### config.mk
export PLATFORM = ihp-sg13g2
export DESIGN_NAME = fb_write_scheduler
export DESIGN_NICKNAME = d
export VERILOG_FILES = /design/src/rtl/fb_pkg.sv /design/src/rtl/fb_rect_fill.sv /design/src/rtl/fb_write_scheduler.sv
export SDC_FILE = /design/constraint.sdc
export NUM_CORES = 1
export LEC_CHECK = 0
export BUFFER_PORTS_ARGS = -buffer_cell sg13g2_buf_2
export CAP_MARGIN = 20
export CORE_MARGIN = 25
export CORE_UTILIZATION = 40
export CTS_CLUSTER_SIZE = 4
export DETAILED_ROUTE_END_ITERATION = 8
export PLACE_DENSITY = 0.58
export SLEW_MARGIN = 40
export SYNTH_ARGS = -nofsm -noshare
export SYNTH_HDL_FRONTEND = slang
export SYNTH_SLANG_ARGS = --single-unit
export TNS_END_PERCENT = 20
### constraint.sdc
create_clock -name clock -period 1.4 [get_ports clock]
set_clock_uncertainty 0.1 [all_clocks]
set_input_delay 0.14 -clock clock [delete_from_list [all_inputs] [get_ports clock]]
set_output_delay 0.14 -clock clock [all_outputs]
set_load 0.03 [all_outputs]
### src/rtl/fb_pkg.sv
// fb_pkg: framebuffer geometry, pixel colour type and write-scheduler enums.
// Latency: n/a (types and constants only).
// Backpressure: n/a.
// Shared by the VGA block, the CPU address decoder and fb_write_scheduler.
package fb_pkg;

  localparam int FB_WIDTH      = 40;   // framebuffer columns
  localparam int FB_HEIGHT     = 30;   // framebuffer rows
  localparam int FB_ADDR_WIDTH = 11;   // 2**11 >= 40*30
  localparam int FB_DATA_WIDTH = 3;    // RGB, one bit per channel
  localparam int FB_PIXELS     = FB_WIDTH * FB_HEIGHT;

  typedef logic [FB_DATA_WIDTH-1:0] fb_color_t;

  typedef enum logic [1:0] {
    FILL_IDLE,
    FILL_SETUP,
    FILL_RUN
  } fill_state_t;

  typedef enum logic {
    GRANT_CPU,
    GRANT_FILL
  } grant_src_t;

endpackage

### src/rtl/fb_rect_fill.sv
// fb_rect_fill: rectangle-fill engine; clips the box to the framebuffer and walks it row-major.
// Latency: start -> SETUP next cycle -> first request the cycle after; done registered one cycle after the last grant.
// Backpressure: req is held every RUN cycle; the cursor only advances when grant is high.
// Ports: clock/reset_n; start + x0/y0/w/h/color (sampled in IDLE only); req/addr/data/grant to the arbiter;
//        busy (state != IDLE), done (1-cycle pulse, also for an empty rectangle).
module fb_rect_fill
  import fb_pkg::*;
(
  input  logic                     clock,
  input  logic                     reset_n,
  input  logic                     start,
  input  logic [5:0]               x0,
  input  logic [4:0]               y0,
  input  logic [5:0]               w,
  input  logic [4:0]               h,
  input  logic [FB_DATA_WIDTH-1:0] color,
  output logic                     req,
  output logic [FB_ADDR_WIDTH-1:0] addr,
  output logic [FB_DATA_WIDTH-1:0] data,
  input  logic                     grant,
  output logic                     busy,
  output logic                     done
);

  fill_state_t               state_q, state_d;
  logic [5:0]                x0_q, w_q, x_q;
  logic [4:0]                y0_q, h_q, y_q;
  fb_color_t                 color_q;
  logic [6:0]                xe_q, ye_q;       // exclusive clipped bounds
  logic [FB_ADDR_WIDTH-1:0]  row_base_q;       // y_q * FB_WIDTH, kept incrementally

  logic [6:0] x_sum, y_sum, xe_clip, ye_clip;
  logic       empty, last_col, last_row, done_set;

  always_comb begin
    // 7-bit sums cannot overflow: 63+63 and 31+31 both fit.
    x_sum    = {1'b0, x0_q} + {1'b0, w_q};
    y_sum    = {2'b0, y0_q} + {2'b0, h_q};
    xe_clip  = (x_sum > 7'(FB_WIDTH))  ? 7'(FB_WIDTH)  : x_sum;
    ye_clip  = (y_sum > 7'(FB_HEIGHT)) ? 7'(FB_HEIGHT) : y_sum;
    empty    = (w_q == 6'd0) || (h_q == 5'd0) ||
               ({1'b0, x0_q} >= 7'(FB_WIDTH)) || ({2'b0, y0_q} >= 7'(FB_HEIGHT));
    last_col = ({1'b0, x_q} + 7'd1) == xe_q;
    last_row = ({2'b0, y_q} + 7'd1) == ye_q;

    state_d  = state_q;
    req      = 1'b0;
    done_set = 1'b0;
    case (state_q)
      FILL_IDLE: begin
        if (start) state_d = FILL_SETUP;
      end
      FILL_SETUP: begin
        if (empty) begin
          state_d  = FILL_IDLE;
          done_set = 1'b1;
        end else begin
          state_d  = FILL_RUN;
        end
      end
      FILL_RUN: begin
        req = 1'b1;
        if (grant && last_col && last_row) begin
          state_d  = FILL_IDLE;
          done_set = 1'b1;
        end
      end
      default: state_d = FILL_IDLE;
    endcase
  end

  always_ff @(posedge clock or negedge reset_n) begin
    if (!reset_n) state_q <= FILL_IDLE;
    else          state_q <= state_d;
  end

  always_ff @(posedge clock or negedge reset_n) begin
    if (!reset_n) begin
      x0_q       <= '0;
      y0_q       <= '0;
      w_q        <= '0;
      h_q        <= '0;
      color_q    <= '0;
      xe_q       <= '0;
      ye_q       <= '0;
      x_q        <= '0;
      y_q        <= '0;
      row_base_q <= '0;
      done       <= 1'b0;
    end else begin
      done <= done_set;
      case (state_q)
        FILL_IDLE: begin
          if (start) begin
            x0_q    <= x0;
            y0_q    <= y0;
            w_q     <= w;
            h_q     <= h;
            color_q <= color;
          end
        end
        FILL_SETUP: begin
          xe_q       <= xe_clip;
          ye_q       <= ye_clip;
          x_q        <= x0_q;
          y_q        <= y0_q;
          // One multiply per fill to seed the row base; the pixel loop only adds.
          row_base_q <= FB_ADDR_WIDTH'(y0_q) * FB_ADDR_WIDTH'(FB_WIDTH);
        end
        FILL_RUN: begin
          if (grant) begin
            if (last_col) begin
              x_q        <= x0_q;
              y_q        <= y_q + 5'd1;
              row_base_q <= row_base_q + FB_ADDR_WIDTH'(FB_WIDTH);
            end else begin
              x_q        <= x_q + 6'd1;
            end
          end
        end
        default: ;
      endcase
    end
  end

  assign addr = row_base_q + FB_ADDR_WIDTH'(x_q);
  assign data = color_q;
  assign busy = (state_q != FILL_IDLE);

endmodule

### src/rtl/fb_write_scheduler.sv
// fb_write_scheduler: owns the framebuffer write port, round-robin between CPU stores and the fill engine.
// Latency: grant in cycle N -> fb_we/fb_addr/fb_data registered in N+1; cpu_ack is combinational in N.
// Backpressure: cpu_req is held until cpu_ack; fill stalls per pixel until granted.
// Ports: clock, reset_n (async, active-low); cpu_req/addr/data -> cpu_ack; fill_start + fill_x0/y0/w/h/color
//        -> fill_busy/fill_done; vblank; fb_we/fb_addr/fb_data to the VGA framebuffer write side.
// Build option FB_WR_VBLANK_ONLY_EN: grants only while vblank=1; otherwise vblank is ignored.
module fb_write_scheduler
  import fb_pkg::*;
(
  input  logic                     clock,
  input  logic                     reset_n,
  input  logic                     cpu_req,
  input  logic [FB_ADDR_WIDTH-1:0] cpu_addr,
  input  logic [FB_DATA_WIDTH-1:0] cpu_data,
  output logic                     cpu_ack,
  input  logic                     fill_start,
  input  logic [5:0]               fill_x0,
  input  logic [4:0]               fill_y0,
  input  logic [5:0]               fill_w,
  input  logic [4:0]               fill_h,
  input  logic [FB_DATA_WIDTH-1:0] fill_color,
  output logic                     fill_busy,
  output logic                     fill_done,
  input  logic                     vblank,
  output logic                     fb_we,
  output logic [FB_ADDR_WIDTH-1:0] fb_addr,
  output logic [FB_DATA_WIDTH-1:0] fb_data
);

  logic                     fill_req, grant_fill, grant_cpu;
  logic [FB_ADDR_WIDTH-1:0] fill_addr;
  logic [FB_DATA_WIDTH-1:0] fill_data;
  logic                     arb_en_q;     // keeps cpu_ack low while reset is asserted
  logic                     win_gate;
  logic                     cpu_elig, fill_elig, cpu_in_range;
  grant_src_t               last_grant_q;

  fb_rect_fill u_fill (
    .clock   (clock),
    .reset_n (reset_n),
    .start   (fill_start),
    .x0      (fill_x0),
    .y0      (fill_y0),
    .w       (fill_w),
    .h       (fill_h),
    .color   (fill_color),
    .req     (fill_req),
    .addr    (fill_addr),
    .data    (fill_data),
    .grant   (grant_fill),
    .busy    (fill_busy),
    .done    (fill_done)
  );

`ifdef FB_WR_VBLANK_ONLY_EN
  assign win_gate = arb_en_q & vblank;
`else
  logic unused_vblank;
  assign unused_vblank = vblank;
  assign win_gate      = arb_en_q;
`endif

  always_comb begin
    cpu_elig     = cpu_req  & win_gate;
    fill_elig    = fill_req & win_gate;
    // On contention the requester that did not win last time goes first.
    grant_cpu    = cpu_elig  & (~fill_elig | (last_grant_q == GRANT_FILL));
    grant_fill   = fill_elig & ~grant_cpu;
    cpu_in_range = cpu_addr < FB_ADDR_WIDTH'(FB_PIXELS);
  end

  assign cpu_ack = grant_cpu;

  always_ff @(posedge clock or negedge reset_n) begin
    if (!reset_n) begin
      arb_en_q     <= 1'b0;
      last_grant_q <= GRANT_FILL;
      fb_we        <= 1'b0;
      fb_addr      <= '0;
      fb_data      <= '0;
    end else begin
      arb_en_q <= 1'b1;
      fb_we    <= 1'b0;
      if (grant_cpu) begin
        last_grant_q <= GRANT_CPU;
        // Out-of-range stores are acked but never reach the framebuffer.
        if (cpu_in_range) begin
          fb_we   <= 1'b1;
          fb_addr <= cpu_addr;
          fb_data <= cpu_data;
        end
      end else if (grant_fill) begin
        last_grant_q <= GRANT_FILL;
        fb_we        <= 1'b1;
        fb_addr      <= fill_addr;
        fb_data      <= fill_data;
      end
    end
  end

endmodule

### ihp-sg13g2_excerpts/config.mk
# Excerpt of ihp-sg13g2/config.mk
# A value set with ?= is a default, which the design's own settings replace.
export DONT_USE_CELLS += \
sg13g2_lgcp_1 \
sg13g2_sighold \
sg13g2_slgcp_1 \
sg13g2_dfrbp_2
export IO_PLACER_V ?= Metal2
export IO_PLACER_H ?= Metal3
export CORE_MARGIN ?= 17.5
export PLACE_DENSITY ?= 0.65
export MIN_ROUTING_LAYER    ?= Metal2
export MAX_ROUTING_LAYER    ?= Metal5
### ihp-sg13g2_excerpts/tech.lef
# Excerpt of ihp-sg13g2/lef/sg13g2_tech.lef
LAYER Metal2
  TYPE ROUTING ;
  DIRECTION VERTICAL ;
  PITCH 0.48 ;
  WIDTH 0.20 ;
END Metal2
LAYER Metal3
  TYPE ROUTING ;
  DIRECTION HORIZONTAL ;
  PITCH 0.42 ;
  WIDTH 0.20 ;
END Metal3
LAYER Metal4
  TYPE ROUTING ;
  DIRECTION VERTICAL ;
  PITCH 0.48 ;
  WIDTH 0.20 ;
END Metal4
LAYER Metal5
  TYPE ROUTING ;
  DIRECTION HORIZONTAL ;
  PITCH 0.42 ;
  WIDTH 0.20 ;
END Metal5
# Excerpt of ihp-sg13g2/lef/sg13g2_stdcell.lef
SITE CoreSite
  CLASS CORE ;
  SIZE 0.48 BY 3.78 ;
END CoreSite
### ihp-sg13g2_excerpts/setRC.tcl
# Excerpt of ihp-sg13g2/setRC.tcl
# kohm/um and pF/um, for estimates until the routed wires are extracted.
set_layer_rc -layer Metal2 -resistance 2.53519E-03 -capacitance 1.69121E-04
set_layer_rc -layer Metal3 -resistance 1.54329E-03 -capacitance 1.82832E-04
set_layer_rc -layer Metal4 -resistance 6.31424E-04 -capacitance 1.66454E-04
set_layer_rc -layer Metal5 -resistance 6.84051E-04 -capacitance 8.57431E-05
set_wire_rc -signal -resistance 2.07259E-03 -capacitance 1.73072E-04
set_wire_rc -clock -resistance 2.48603E-03 -capacitance 1.44812E-04
### ihp-sg13g2_excerpts/cells.lib
/* Parts of the Liberty data used for synthesis and timing (excerpt, values as in the source).
   Cells: for some kinds of gate, the type with the most total area after synthesis of the first
   run. It also covers part of the worst setup path after layout of the first run. Some of that
   path's arcs have their delay table, in full. Other cells, attributes and tables are omitted. */
/* ihp-sg13g2/lib/sg13g2_stdcell_typ_1p20V_25C.lib */
library (sg13g2_stdcell_typ_1p20V_25C) {
  delay_model : table_lookup;
  capacitive_load_unit (1,pf);
  leakage_power_unit : "1pW";
  time_unit : "1ns";
  voltage_unit : "1V";
  nom_temperature : 25;
  nom_voltage : 1.2;
  operating_conditions (sg13g2_stdcell_typ_1p20V_25C) {
    process : 1;
    temperature : 25;
    voltage : 1.2;
  }
  lu_table_template (TIMING_DELAY_7x7ds1) {
    variable_1 : input_net_transition;
    variable_2 : total_output_net_capacitance;
  }
  cell (sg13g2_dfrbpq_1) {
    area : 48.9888;
    cell_leakage_power : 510.516;
    pin (Q) {
      direction : "output";
      function : "IQ";
    }
    pin (CLK) {
      direction : "input";
      capacitance : 0.00276968;
    }
    pin (D) {
      direction : "input";
      capacitance : 0.00141962;
    }
    pin (RESET_B) {
      direction : "input";
      capacitance : 0.00508666;
    }
    ff (IQ,IQN) {
      clear : "RESET_B'";
      clocked_on : "CLK";
      next_state : "D";
    }
  }
  cell (sg13g2_mux2_1) {
    area : 18.144;
    cell_leakage_power : 246.339;
    pin (X) {
      direction : "output";
      function : "(!S*A0)+(S*A1)";
    }
    pin (A0) {
      direction : "input";
      capacitance : 0.00278055;
    }
    pin (A1) {
      direction : "input";
      capacitance : 0.00288461;
    }
    pin (S) {
      direction : "input";
      capacitance : 0.00505031;
    }
  }
  cell (sg13g2_nand2_1) {
    area : 7.2576;
    cell_leakage_power : 81.2456;
    pin (Y) {
      direction : "output";
      function : "!(A*B)";
    }
    pin (A) {
      direction : "input";
      capacitance : 0.00288593;
    }
    pin (B) {
      direction : "input";
      capacitance : 0.00297812;
    }
  }
  cell (sg13g2_nand4_1) {
    area : 10.8864;
    pin (Y) {
      direction : "output";
      function : "!(A*B*C*D)";
      timing () {
        related_pin : "D";
        timing_sense : negative_unate;
        timing_type : combinational;
        cell_fall (TIMING_DELAY_7x7ds1) {
          index_1 ("0.0186, 0.0966, 0.174, 0.3294, 0.6408, 1.263, 2.5074");
          index_2 ("0.001, 0.0234, 0.039, 0.0648, 0.108, 0.18, 0.3");
          values ( \
            "0.0829563, 0.26089, 0.383439, 0.585524, 0.924268, 1.4886, 2.429", \
            "0.108794, 0.289985, 0.412895, 0.615797, 0.954387, 1.51909, 2.45905", \
            "0.1265, 0.313436, 0.436884, 0.639755, 0.978807, 1.54337, 2.48389", \
            "0.15249, 0.354015, 0.480567, 0.684932, 1.02435, 1.58912, 2.53059", \
            "0.187634, 0.422377, 0.557601, 0.77073, 1.11463, 1.68012, 2.62139", \
            "0.228723, 0.531543, 0.685669, 0.918641, 1.28188, 1.86062, 2.80524", \
            "0.284925, 0.693449, 0.885356, 1.15815, 1.56272, 2.18255, 3.1595" \
          );
        }
      }
    }
    pin (A) {
      direction : "input";
      capacitance : 0.00287103;
    }
    pin (B) {
      direction : "input";
      capacitance : 0.00301034;
    }
    pin (C) {
      direction : "input";
      capacitance : 0.00302907;
    }
    pin (D) {
      direction : "input";
      capacitance : 0.00299934;
    }
  }
  cell (sg13g2_o21ai_1) {
    area : 9.072;
    cell_leakage_power : 126.64;
    pin (Y) {
      direction : "output";
      function : "!((A1+A2)*B1)";
      timing () {
        related_pin : "A1";
        timing_sense : negative_unate;
        timing_type : combinational;
        cell_rise (TIMING_DELAY_7x7ds1) {
          index_1 ("0.0186, 0.0966, 0.174, 0.3294, 0.6408, 1.263, 2.5074");
          index_2 ("0.001, 0.0234, 0.039, 0.0648, 0.108, 0.18, 0.3");
          values ( \
            "0.0668415, 0.223627, 0.330984, 0.508018, 0.804765, 1.29807, 2.12143", \
            "0.0953483, 0.256032, 0.363672, 0.540956, 0.837477, 1.33134, 2.15476", \
            "0.113884, 0.283765, 0.391799, 0.569293, 0.86581, 1.36012, 2.18272", \
            "0.14018, 0.334521, 0.447091, 0.626565, 0.923634, 1.41808, 2.24234", \
            "0.177062, 0.419033, 0.545726, 0.737104, 1.04045, 1.5361, 2.35958", \
            "0.230108, 0.545586, 0.69841, 0.92049, 1.25197, 1.76604, 2.59242", \
            "0.311662, 0.729801, 0.929623, 1.20332, 1.59581, 2.17108, 3.04503" \
          );
        }
      }
    }
    pin (A1) {
      direction : "input";
      capacitance : 0.00337155;
    }
    pin (A2) {
      direction : "input";
      capacitance : 0.0033406;
    }
    pin (B1) {
      direction : "input";
      capacitance : 0.00320963;
    }
  }
  cell (sg13g2_xnor2_1) {
    area : 14.5152;
    cell_leakage_power : 194.767;
    pin (Y) {
      direction : "output";
      function : "!(A^B)";
    }
    pin (A) {
      direction : "input";
      capacitance : 0.00562179;
    }
    pin (B) {
      direction : "input";
      capacitance : 0.00508831;
    }
  }
}
## Cells and area after synthesis of the first run, for the excerpt's cell types

Cells by type:

| cell | number | area (um2) |
|---|---|---|
| dfrbpq_1 | 75 | 3674.2 |
| mux2_1 | 41 | 743.9 |
| o21ai_1 | 49 | 444.5 |
| xnor2_1 | 29 | 420.9 |
| nand2_1 | 56 | 406.4 |
| nand4_1 | 11 | 119.8 |
| other types (31) | 292 | 2871.7 |
| all cells | 553 | 8681.4 |

## Cell delays on the worst setup path of the routed design of the first run

Loads are pin plus wire capacitance. Wire resistance can move a delay away from a plain table lookup.

- Kind: reg-to-reg
- Clock arrival at the launching flip-flop: 0.2894 ns

Arcs:

| cell | pins | edges | wire delay to the input (ns) | input transition (ns) | load (pF) | cell delay (ns) | output arrival (ns) |
|---|---|---|---|---|---|---|---|
| dfrbpq_1 | CLK->Q | rise->rise | 0.0000 | 0.0267 | 0.0092 | 0.1841 | 0.4735 |
| nand4_1 | D->Y | rise->fall | 0.0001 | 0.0471 | 0.0043 | 0.1189 | 0.5925 |
| buf_4 | A->X | fall->fall | 0.0000 | 0.0866 | 0.0200 | 0.1083 | 0.7009 |
| o21ai_1 | A1->Y | fall->rise | 0.0002 | 0.0313 | 0.0064 | 0.1094 | 0.8105 |
| xor2_1 | A->X | rise->rise | 0.0000 | 0.0985 | 0.0110 | 0.1688 | 0.9793 |
| nand4_1 | B->Y | rise->fall | 0.0000 | 0.1178 | 0.0144 | 0.2146 | 1.1940 |
| buf_4 | A->X | fall->fall | 0.0001 | 0.1971 | 0.0409 | 0.1588 | 1.3529 |
| buf_2 | A->X | fall->fall | 0.0006 | 0.0499 | 0.0062 | 0.0827 | 1.4362 |
| nor2_2 | B->Y | fall->rise | 0.0000 | 0.0239 | 0.0134 | 0.0706 | 1.5068 |
| a221oi_1 | B1->Y | rise->fall | 0.0000 | 0.0751 | 0.0034 | 0.0796 | 1.5864 |

- Arrival: 1.5864 ns
- Data required time: 1.4519 ns
- Setup slack: -0.1345 ns

==> results summary, run 1 <==
The post-synthesis sequential area ratio is 0.423. The via count of the first global-routing pass came out at 4660. The post-placement cell count is 659. The initial antenna violation count was 0.

The effective utilization at floorplan came out at 0.412. The synthesized design spends more area on one cell type than any other, namely dfrbpq_1. The area of the die is 38900 um^2. STA classifies the critical path startpoint as a flop. The synthesized netlist cell count came out at 553. In this run the mean area of a mapped cell was 15.7 um^2. The number of tapcells came out at 0. The required time at the endpoint of the critical path is 1.45 ns. During placement, the flow inserted port buffers numbering 60. The total I/O pin count is 62. After detailed routing, the average wire length per cell comes to 24.9 um. For this block, the initial DRC count from the detailed router was 313. The run finished, with violations left. The total power density per cell area came out at 1080 nW/um^2. For this run, the number of standard cells in the final layout without fillers is 729. Of the post-synthesis cell area, the dominant cell type holds 0.423. The type of element capturing the critical path is a flop. The total number of H-tree levels is 4. The number of antenna diodes in the final layout is 0.

The die is 197 um wide. The area of the multi-input gates is 4400 um^2. Across the VDD grid, the largest voltage drop is 39.1 mV. By area the synthesized netlist is led by dfrbpq_1 42%, mux2_1 8.6%, o21ai_1 5.1%. The detail route stage leaves a number of antenna-violating nets equal to 0. The hold violation count in the final report is 0. The number of distinct standard cells referenced by the synthesized netlist came out at 37. The number of inserted filler cells in the final layout came out at 1178. The signal arrival time at the worst endpoint is 1.59 ns. The global-route usage over all layers came out at 0.0632. The root cell of the clock tree is buf_8. Clock tree synthesis found a total of 75 sinks. The source-to-sink clock delay at the later pin of the worst-skew pair is 0.30 ns. After legalization and detailed placement, the total HPWL measured 13.9 mm. The TritonCTS buffer count is 17. The total core area is 21100 um^2. The final-stage net count is 770. The via-per-instance ratio came out at 6.13. The setup violation total in the final timing report is 21. Ranked by instance count, the synthesized netlist is headed by 75 x dfrbpq_1, 56 x nand2_1, 49 x o21ai_1. The post-synthesis net count is 597. The tool flagged a number of max-cap violations equal to 0. The period utilization is 1.10. After detailed routing, the total wire length is 18.1 mm.

The first global-routing pass estimated 28.9 mm of wire. TritonCTS built the clock tree. In the post-route analysis, the smallest setup slack over all paths is -0.134 ns. The number of warning messages in the yosys log came out at 1. For this run the aggregate overflow at the end of global routing stands at 0. The fraction of final layout cells with drive strength greater than 1 came out at 0.171. Entering global routing, the biggest net connects 17 pins. The placer congestion estimate came out at 0.529. In this run the tightest slew margin relative to its limit is 0.911. The checks that failed: fanout limit, setup timing. The placement row count came out at 38. The first detailed-routing pass ran for 4 iterations. The leakage dissipation came out at 709 nW.

The via total after detailed routing came out at 4470. The area overhead of the layout relative to synthesis came out at 27.4%. Setup repair after global routing could not meet its margin everywhere. The mapped netlist covers 8680 um^2. The maximum operating frequency is 652 MHz. After synthesis the netlist holds a flip-flop and latch count of 75. The final max-slew violation count came out at 0.

The overall power after layout is 0.0120 W. The path class of the tightest hold or removal check is in -> reg. The time the final worst path needs with I/O delays and setup came out at 1.53 ns. The worst setup path is of the reg -> reg kind. The most frequent cell after synthesis is dfrbpq_1. The remaining design rule violation count came out at 0. In this run the vertical extent of the chip is 197 um.

Summing all flip-flop and latch instances after layout gives 3680 um^2. The largest fanout of any net on the critical path is 8. The max-fanout violation count came out at 1.

The most used flip-flop cell after synthesis is dfrbpq_1. The worst-case clock buffer depth is 2. The slew of the pin with the lowest slew margin came out at 0.224 ns. The post-CTS clock slew at the launch and capture registers of the worst setup and hold paths is 0.03 ns.
critical path: stages, from the launching register on:
cell	delay, ns
dfrbpq_1	0.18
nand4_1	0.12
buf_4	0.11
o21ai_1	0.11
xor2_1	0.17
nand4_1	0.21
buf_4	0.16
buf_2	0.08
nor2_2	0.07
a221oi_1	0.08
kinds of logic after synthesis:
family	Yosys count	share of synthesized area
AO/OA/AOI/OAI	122	0.144
XOR/XNOR	40	0.0669
buffers and inverters	77	0.0786
flip-flops	75	0.423
multiplexers	43	0.0924
other	1	0.000836
AND/OR/NAND/NOR	195	0.195
registers in the layout, indices dropped and copies added, names as in the netlist, 5 cells and up:
signal,flops
fb_addr,11
u_fill.h_q,5
u_fill.row_base_q,8
u_fill.w_q,6
u_fill.x0_q,6
u_fill.x_q,6
u_fill.xe_q,6
u_fill.y0_q,5
u_fill.y_q,5
u_fill.ye_q,5
area by class of cell:
| cell class | instances | area share |
|---|---|---|
| clock buffers | 17 | 0.0677 |
| inverters | 25 | 0.0125 |
| flip-flops and latches | 75 | 0.333 |
| multi-input cells | 400 | 0.397 |
| clock inverters | 5 | 0.00246 |
| tie cells | 1 | 0.000656 |
| repair buffers | 206 | 0.186 |
final timing paths:
path	from	to	slack [ns]	cells past startpoint
max in group asynchronous	reset_n	u_fill.row_base_q[4]$_DFFE_PN0P_	0.43	4
setup reg to reg	u_fill.x_q[0]$_DFFE_PN0P_	u_fill.row_base_q[3]$_DFFE_PN0P_	-0.13	9
setup / recovery	u_fill.x_q[0]$_DFFE_PN0P_	u_fill.row_base_q[3]$_DFFE_PN0P_	-0.13	9
hold / removal	cpu_data[1]	fb_data[1]$_DFFE_PN0P_	0.03	3
hold reg to reg	fb_addr[5]$_DFFE_PN0P_	fb_addr[5]$_DFFE_PN0P_	0.18	2
min in group asynchronous	reset_n	u_fill.w_q[3]$_DFFE_PN0P_	0.38	2
repair_timing:
action,4_1_cts,5_1_grt
pin swaps,14,14
hold buffers,36,0
setup buffers,10,2
gates resized for setup,6,19
setup endpoints to repair,22,30
endpoints found under the hold margin,38,0
layout by cell type, fill, tap and decap left out, drive strengths merged:
cell type and n:
mux4 1, nand2b 13, nor4 7, xnor2 29, and4 3, nor2b 8
or3 2, nand2 56, o21ai 49, a21o 12, a22oi 14, inv 30
or2 4, dfrbpq 75, a221oi 12, nand4 11, buf 187, and3 2
xor2 11, a21oi 35, nor3 16, dlygate4sd3 36, mux2 42, or4 1
and2 12, nand3 22, tiehi 1, nand3b 2, nor2 36
metrics by stage:
| stage | area, um^2 | utilization | TNS [ns] | worst slack [ns] | hold slack, ns |
|---|---|---|---|---|---|
| after floorplan | 8680 | - | -0.109 | -0.0296 | 0.137 |
| after global placement | 9490 | 0.450 | -1.51 | -0.112 | 0.171 |
| after detailed placement | 9490 | 0.450 | -2.72 | -0.192 | 0.175 |
| after CTS | 11000 | 0.519 | -1.38 | -0.107 | 0.00119 |
| after global routing | 11100 | 0.524 | -3.70 | -0.207 | 0.0103 |
| final | 11100 | 0.524 | -2.07 | -0.134 | 0.0266 |
where the power goes:
part	internal, W	total [W]	switching [W]
logic	0.00217	0.00458	0.00241
registers	0.00427	0.00494	0.000675
clock network	0.00172	0.00245	0.000727
total	0.00816	0.0120	0.00381
metal layers:
layer   wire, um  global-route usage  vias to the layer above
Metal5         8                   0                        -
Metal4       599             0.00205                        4
Metal1         -                   -                     2323
Metal3      8620               0.108                      105
Metal2      8900               0.147                     2038
Note: power is estimated with default switching activity, not from simulation.
==> inputs of run 2 (changes only) <==
--- a/config.mk
+++ b/config.mk
@@ -12,6 +12,7 @@
 export CTS_CLUSTER_SIZE = 4
 export DETAILED_ROUTE_END_ITERATION = 8
 export PLACE_DENSITY = 0.58
+export SKIP_LAST_GASP = 1
 export SLEW_MARGIN = 40
 export SYNTH_ARGS = -nofsm -noshare
 export SYNTH_HDL_FRONTEND = slang
==> run 2 against run 1 <==
The run still ends with fanout limit, setup timing unresolved. Global-route usage about the same. Total power is 0.68% lower. Clock power about the same. Flip-flop and latch count did not move. Register-to-register slack hardly changed. Count of clock-buffer cells in the layout did not move. Sequential share of layout area up 0.14 points. Non-clock buffer count fell by 2. Critical path depth stayed put. Cell count fell by 0.27%. Via count shrank 0.60%. Wire length is 0.98% lower. Critical path type unchanged. Largest cell class unchanged.
==> results summary, run 2 (synthesis results as in run 1) <==
TritonCTS built the clock tree. The maximum single-stage delay on the critical path is 0.21 ns (about the same). Setup repair after global routing could not meet its margin everywhere.

The quantity of I/O buffers inserted on ports came to 60 (unchanged). The final total negative setup slack came out at -2.33 ns (-0.254 ns). The area overhead of the layout relative to synthesis is 26.7%. In the layout the commonest cells are 84 x buf_1, 75 x buf_2, 74 x dfrbpq_1, 56 x nand2_1, 49 x o21ai_1. The worst-case clock buffer depth came out at 2 (unchanged).

The max-fanout violation count is 1 (unchanged). The peak supply drop came to 40.7 mV (+4.1%). The slowest stage of the critical path is the nand4_1 cell.

The placer congestion estimate came out at 0.529 (unchanged). The effective utilization at floorplan came to 0.412 (unchanged). The total number of H-tree levels came out at 4 (unchanged). The worst hold slack came out at 0.0290 ns (+0.00233 ns). The final max-slew violation count is 0 (unchanged). The via-per-instance ratio is 6.11 (-0.33%).

The number of antenna repair diodes is 0 (unchanged). The switching power is 0.00377 W (-1.2%). The hold violation count in the final report is 0 (unchanged). The initial antenna violation count is 0 (unchanged). The total grt overflow is 0 (unchanged). The post-CTS clock slew at the launch and capture registers of the worst setup and hold paths came out at 0.03 ns (about the same). The run finished, with violations left. The count of buffer and inverter cells on the critical path is 3 (unchanged). The total I/O pin count was 62 (unchanged). The root cell of the clock tree is buf_8. The setup slack of the critical path after layout was -0.148 ns (-0.0137 ns). The largest fanout of any net on the critical path came out at 8 (unchanged). The post-detailed-route wirelength per cell came out at 24.7 um (-0.71%).

The total wire length is 18.0 mm (-0.98%). The vertical die dimension is 197 um (unchanged). The via total after detailed routing is 4443 (-0.60%). The nature of the critical path startpoint is a flop.

The time the final worst path needs with I/O delays and setup is 1.55 ns (+0.0137 ns). The number of maximum-capacitance violations is 0 (unchanged). The final reports fail on fanout limit, setup timing.

The post-placement cell count is 659 (unchanged). The internal cell power was 0.00812 W (-0.46%). The global-route wire length before repair is 28.9 mm (-0.10%).

The category of the most critical setup path is reg -> reg. The number of tapcells came out at 0 (unchanged). In the final layout, the registers with the most flip-flops are fb_addr (11), u_fill.row_base_q (8).

The net switching fraction of the power is 0.317 (-0.00153). The maximum operating frequency came to 646 MHz (-0.88%). The area of the die is 38900 um^2 (unchanged).

The part of the power in the clock network is 0.206 (+0.002). The worst slew margin relative to its limit came to 0.907 (-0.00371). The worst setup path is captured at a flop. The period utilization came out at 1.11 (+0.00978). The floorplan die width is 197 um (unchanged). Walking the worst path, the cells encountered are nand4_1 > buf_4 > o21ai_1 > xor2_1 > nand4_1 > buf_4 > buf_8 > o21ai_1 > a22oi_1. More flip-flops sit in one register than any other, and that register is fb_addr. The leakage dissipation is 713 nW (+0.46%). The signal arrival time at the worst endpoint came out at 1.61 ns (+0.02 ns).

The number of inserted filler cells in the final layout is 1185 (+0.59%). The maximum number of pins on one net before global-route repair is 17 (unchanged). The global-route usage over all layers came out at 0.0631 (about the same). The number of optimization iterations in the first detailed-route pass is 4 (unchanged). The via count of the first global-routing pass came to 4649 (-0.24%). The total core area came out at 21100 um^2 (unchanged).

The flip-flop count of the largest register after layout was 11 (unchanged). The combinational fraction of design power is 0.380 (-0.003). The fraction of power consumed by sequential logic was 0.414 (about the same). The worst min-delay path class is in -> reg. The number of sinks handled by clock tree synthesis is 75 (unchanged). The setup violation total in the final timing report was 22 (+4.8%). The post-DP HPWL came to 13.9 mm (unchanged). The placement row count was 38 (unchanged). The fraction of final layout cells with drive strength greater than 1 is 0.153 (-0.0188). The number of nets still failing antenna checks after routing is 0 (unchanged). The TritonCTS buffer count is 17 (unchanged). The final-stage net count is 768 (-0.26%). The source-to-sink clock delay at the later pin of the worst-skew pair was 0.29 ns (about the same). The required time at the endpoint of the critical path is 1.46 ns (about the same). In this design, the largest share of critical-path delay is due to buffers and inverters.

The total power density per cell area came to 1080 nW/um^2 (about the same). The number of violations reported at the end of detailed-routing iteration 0 is 299 (-4.5%). The filler-free cell count of the finished design is 727 (-0.27%). Leaving out fill and tap cells, the most frequent cell in the layout is buf_1. The slew of the pin with the lowest slew margin came out at 0.234 ns (+0.00930 ns).

The remaining design rule violation count came to 0 (unchanged).
[run 2: changes by cell type in the layout (fill, tap and decap cells not counted), moves of 2 or more]
cell | previous run | this run
dfrbpq_1 | 70 | 74
a21oi_1 | 31 | 33
a21oi_2 | 4 | 2
dfrbpq_2 | 5 | 1
nor4_2 | 4 | 2
buf_2 | 77 | 75
nor4_1 | 3 | 5
[run 2: worst register-to-register path, stage by stage, from the launching register on]
cell	delay (ns)
dfrbpq_2	0.20
nand4_1	0.12
buf_4	0.11
o21ai_1	0.10
xor2_1	0.17
nand4_1	0.21
buf_4	0.16
buf_8	0.08
o21ai_1	0.10
a22oi_1	0.07
[run 2: path summary, 6_finish.rpt]
path                                           start                                to  slack (ns)  cells after the start
max                        u_fill.x_q[2]$_DFFE_PN0P_  u_fill.row_base_q[6]$_DFFE_PN0P_       -0.15                      9
min                                      cpu_data[1]            fb_data[1]$_DFFE_PN0P_        0.03                      3
max reg2reg                u_fill.x_q[2]$_DFFE_PN0P_  u_fill.row_base_q[6]$_DFFE_PN0P_       -0.15                      9
min reg2reg                   fb_addr[3]$_DFFE_PN0P_            fb_addr[3]$_DFFE_PN0P_        0.18                      2
max in group asynchronous                    reset_n  u_fill.row_base_q[3]$_DFFE_PN0P_        0.44                      4
min in group asynchronous                    reset_n         u_fill.w_q[3]$_DFFE_PN0P_        0.38                      2
[run 2: routing by layer]
layer	share of wire	up-vias	GRT usage	wire, um
Metal5	0	-	0	0
Metal4	0.037	0	0.00182	669
Metal3	0.47	114	0.108	8510
Metal2	0.49	2007	0.147	8770
Metal1	-	2322	-	-
[run 2: power by group through the flow]
| stage | Combinational [W] | Sequential (W) | Clock, W |
|---|---|---|---|
| 2_1_floorplan | 0.00348 | 0.00476 | 0 |
| 5_1_grt | 0.00505 | 0.00505 | 0.00258 |
| 3_3_place_gp | 0.00430 | 0.00492 | 0 |
| 4_1_cts | 0.00450 | 0.00494 | 0.00250 |
| 6_report | 0.00452 | 0.00492 | 0.00244 |
| 3_5_place_dp | 0.00438 | 0.00496 | 0 |
[run 2: area by class of cell]
| class | instances | area, um^2 | share of cell area |
|---|---|---|---|
| clock inverters | 5 | 27.2 | 0.00247 |
| tie cells | 1 | 7.26 | 0.000660 |
| repair buffers | 204 | 2050 | 0.187 |
| inverters | 25 | 138 | 0.0125 |
| flip-flops and latches | 75 | 3680 | 0.334 |
| clock buffers | 17 | 749 | 0.0681 |
| multi-input cells | 400 | 4350 | 0.395 |
[run 2: what timing repair did]
action                                  CTS  global route
endpoints found under the setup margin   22            38
gates resized for setup                   3             8
hold endpoints to repair                 38             0
hold buffers                             36             0
pin swaps                                 7            11
setup buffers                            10             0
cloned                                    0             0
[run 2: stage by stage]
step | power (W) | setup WS, ns | utilization | cell area, um^2
final | 0.0119 | -0.148 | 0.521 | 11000
after global routing | 0.0127 | -0.236 | 0.521 | 11000
after CTS | 0.0119 | -0.108 | 0.519 | 10900
after detailed placement | 0.00935 | -0.192 | 0.450 | 9490
after global placement | 0.00922 | -0.112 | 0.450 | 9490
after floorplan | 0.00824 | -0.0296 | - | 8680
==> inputs of run 3 (changes only) <==
--- a/config.mk
+++ b/config.mk
@@ -7,6 +7,7 @@
 export LEC_CHECK = 0
 export BUFFER_PORTS_ARGS = -buffer_cell sg13g2_buf_2
 export CAP_MARGIN = 20
+export CORE_ASPECT_RATIO = 1.25
 export CORE_MARGIN = 25
 export CORE_UTILIZATION = 40
 export CTS_CLUSTER_SIZE = 4
==> run 3 against run 2 <==
The run still ends with fanout limit, setup timing unresolved. First-iteration DRC count is 38% lower. Final area is 0.99% lower. Non-clock buffer count decreased by 11. Flip-flop and latch count did not move. Largest cell class unchanged. Maximum frequency increased by 0.81%.
==> results summary, run 3 (synthesis results as in run 1) <==
The maximum number of pins on one net before global-route repair came out at 17 (unchanged). The final max-slew violation count is 0 (unchanged). The final total negative setup slack is -2.26 ns (+0.0622 ns).

The worst slew margin relative to its limit is 0.893 (-0.0134). The count of buffer and inverter cells on the critical path is 1 (-2). The total power density per cell area is 1090 nW/um^2 (+1.0%). The area of the die is 39000 um^2 (+0.23%).

The startpoint identified for the worst register-to-register timing path is u_fill.x_q[2]$_DFFE_PN0P_. The number of sinks handled by clock tree synthesis is 75 (unchanged). The final reports fail on fanout limit, setup timing. The hold violation count in the final report was 0 (unchanged). The register-to-register setup slack came out at -0.14 ns (about the same). The setup violation total in the final timing report is 22 (unchanged). The worst-case clock buffer depth is 2 (unchanged).

The cell area after layout is 10900 um^2 (-0.99%). The global-route wire length before repair came out at 28.2 mm (-2.3%). The peak supply drop is 13.2 mV (-68%). Among all stages on the critical path, the largest delay is contributed by and4_2. The number of optimization iterations in the first detailed-route pass is 4 (unchanged). The instance area at placement came out at 9510 um^2 (+0.17%). The area overhead of the layout relative to synthesis came out at 25.4%. The amount of wire on Metal3 after detailed routing came out at 7.76 mm (-8.8%). The placement row count is 43 (+13%). Grouping stages by cell kind, the critical path spends the most delay in compound AO/OA/AOI/OAI gates. The capture point of the worst reg-to-reg path is u_fill.y_q[0]$_DFFE_PN0P_. The depth of the worst hold-timing path was 4 (+1). The number of maximum-capacitance violations came out at 0 (unchanged). The worst setup path is launched from a flop.

The most numerous cell on the critical path is o21ai_1. The leakage dissipation is 728 nW (+2.2%). The initial antenna violation count is 0 (unchanged). The run finished, with violations left. The total grt overflow is 0 (unchanged). The max-fanout violation count was 1 (unchanged). The total I/O pin count is 62 (unchanged). The via total after detailed routing is 4274 (-3.8%). The start point of the worst hold path is cpu_addr[6]. STA classifies the critical path endpoint as a flop. Setup repair after global routing could not meet its margin everywhere. The number of antenna repair diodes is 0 (unchanged).

The flip-flop count of the largest register after layout came out at 11 (unchanged). The required time at the endpoint of the critical path is 1.45 ns (about the same). The maximum single-stage delay on the critical path came out at 0.26 ns (+0.05 ns).

The total number of H-tree levels was 4 (unchanged). The tree is rooted in a buf_8. The remaining design rule violation count is 0 (unchanged). The number of violations reported at the end of detailed-routing iteration 0 is 186 (-38%).

Walking the worst path, the cells encountered are xnor2_1 > mux2_1 > o21ai_1 > and4_2 > buf_8 > o21ai_1 > a221oi_1. The post-DP HPWL came out at 13.7 mm (-1.6%). The number of tapcells came out at 0 (unchanged). The global-route usage over all layers came out at 0.0626 (-0.000555). The setup slack of the critical path after layout is -0.136 ns (+0.0125 ns). The TritonCTS buffer count came to 17 (unchanged). The time the final worst path needs with I/O delays and setup is 1.54 ns (-0.0125 ns). The length of routed Metal4 wiring is 236 um (-65%). The via count of the first global-routing pass came out at 4475 (-3.7%). The signal arrival time at the worst endpoint came out at 1.59 ns (-0.02 ns).

The fraction of final layout cells with drive strength greater than 1 is 0.152 (-0.000448). The number of nets still failing antenna checks after routing came out at 0 (unchanged). The worst min-delay path class is in -> reg. The effective utilization at floorplan was 0.408 (-0.00389). The TritonCTS clock tree is built. The source-to-sink clock delay at the later pin of the worst-skew pair came out at 0.30 ns (about the same). The total wire length is 17.4 mm (-3.0%). The largest fanout of any net on the critical path came to 5 (-3).

The largest registers in the layout are fb_addr (11), u_fill.row_base_q (8). The period utilization is 1.10 (-0.00891). The floorplan die width came out at 182 um (-7.9%). The quantity of I/O buffers inserted on ports was 60 (unchanged). The via-per-instance ratio is 5.97 (-2.3%). The maximum operating frequency came out at 651 MHz (+0.81%).

The placer congestion estimate is 0.534 (+0.96%). The post-detailed-route wirelength per cell came to 24.3 um (-1.5%). The end point of the worst hold path is fb_addr[6]$_DFFE_PN0P_. The final-stage net count came out at 757 (-1.4%). The library cells used most frequently in the layout, excluding fill and tap cells, are 77 x buf_1, 73 x dfrbpq_1, 73 x buf_2, 56 x nand2_1, 49 x o21ai_1. Leaving out fill and tap cells, the most frequent cell in the layout is buf_1.

The slew of the pin with the lowest slew margin is 0.267 ns (+0.0337 ns). The total core area came out at 21300 um^2 (+0.95%). fb_addr holds more flip-flops than any other register. The category of the most critical setup path is reg -> reg.

The number of cells traversed by the worst register-to-register path is 7 (-2). The vertical die dimension is 215 um (+8.8%). The post-CTS clock slew at the launch and capture registers of the worst setup and hold paths is 0.03 ns (about the same). The total routed wire length on the Metal2 layer came out at 9.42 mm (+7.4%).
[run 3: cell types whose count changed in the layout (fill, tap and decap cells not counted), sizes merged]
cell         change
dlygate4sd3      -2
buf              -9
[run 3: final cells by class]
| type | instances | area (um^2) |
|---|---|---|
| tie | 1 | 7.26 |
| fill | 1213 | 10400 |
| clock inverter | 5 | 27.2 |
| multi-input combinational | 400 | 4340 |
| inverter | 25 | 138 |
| timing repair buffer | 193 | 1950 |
| clock buffer | 17 | 749 |
| sequential | 75 | 3680 |
[run 3: metal layers]
metal | track usage | part of all wire | up-vias
Metal4 | 0 | 0.014 | 0
Metal3 | 0.0975 | 0.45 | 66
Metal1 | - | - | 2296
Metal5 | 0 | 0 | -
Metal2 | 0.160 | 0.54 | 1912
[run 3: worst min-delay path, delay by kind of cell]
family	cells	cell delay, ns
compound gates	2	0.15
buf+inv	2	0.09
[run 3: power by group]
part	switching, W	internal (W)	total (W)
Clock	0.000712	0.00172	0.00243
Combinational	0.00239	0.00216	0.00454
Sequential	0.000653	0.00426	0.00491
[run 3: worst max-delay path by stage]
stage                              startpoint                          endpoint  depth (start not counted)
finish              u_fill.x_q[2]$_DFFE_PN0P_         u_fill.y_q[0]$_DFFE_PN0P_                          7
global route        u_fill.x_q[2]$_DFFE_PN0P_         u_fill.x_q[1]$_DFFE_PN0P_                          8
CTS                 u_fill.x_q[2]$_DFFE_PN0P_  u_fill.row_base_q[7]$_DFFE_PN0P_                         10
detailed placement  u_fill.x_q[2]$_DFFE_PN0P_         u_fill.y_q[3]$_DFFE_PN0P_                          7
global placement    u_fill.x_q[2]$_DFFE_PN0P_  u_fill.row_base_q[8]$_DFFE_PN0P_                          8
floorplan           u_fill.x_q[0]$_DFFE_PN0P_         u_fill.y_q[3]$_DFFE_PN0P_                          9
[run 3: what timing repair did]
| action | CTS | global route |
|---|---|---|
| hold buffers | 34 | 0 |
| endpoints found under the hold margin | 34 | 0 |
| endpoints found under the setup margin | 23 | 34 |
| setup buffers | 1 | 2 |
| pin swaps | 10 | 9 |
| gates resized for setup | 2 | 4 |
[run 3: per-stage QoR]
| step | cells | worst slack [ns] | hold WS [ns] | power [W] | util |
|---|---|---|---|---|---|
| finish | 716 | -0.136 | 0.0195 | 0.0119 | 0.511 |
| global route | 716 | -0.223 | 0.0121 | 0.0126 | 0.511 |
| CTS | 714 | -0.138 | 0.00235 | 0.0119 | 0.509 |
| detailed placement | 657 | -0.156 | 0.177 | 0.00938 | 0.446 |
| global placement | 657 | -0.0970 | 0.171 | 0.00926 | 0.446 |
| floorplan | 553 | -0.0296 | 0.137 | 0.00824 | - |
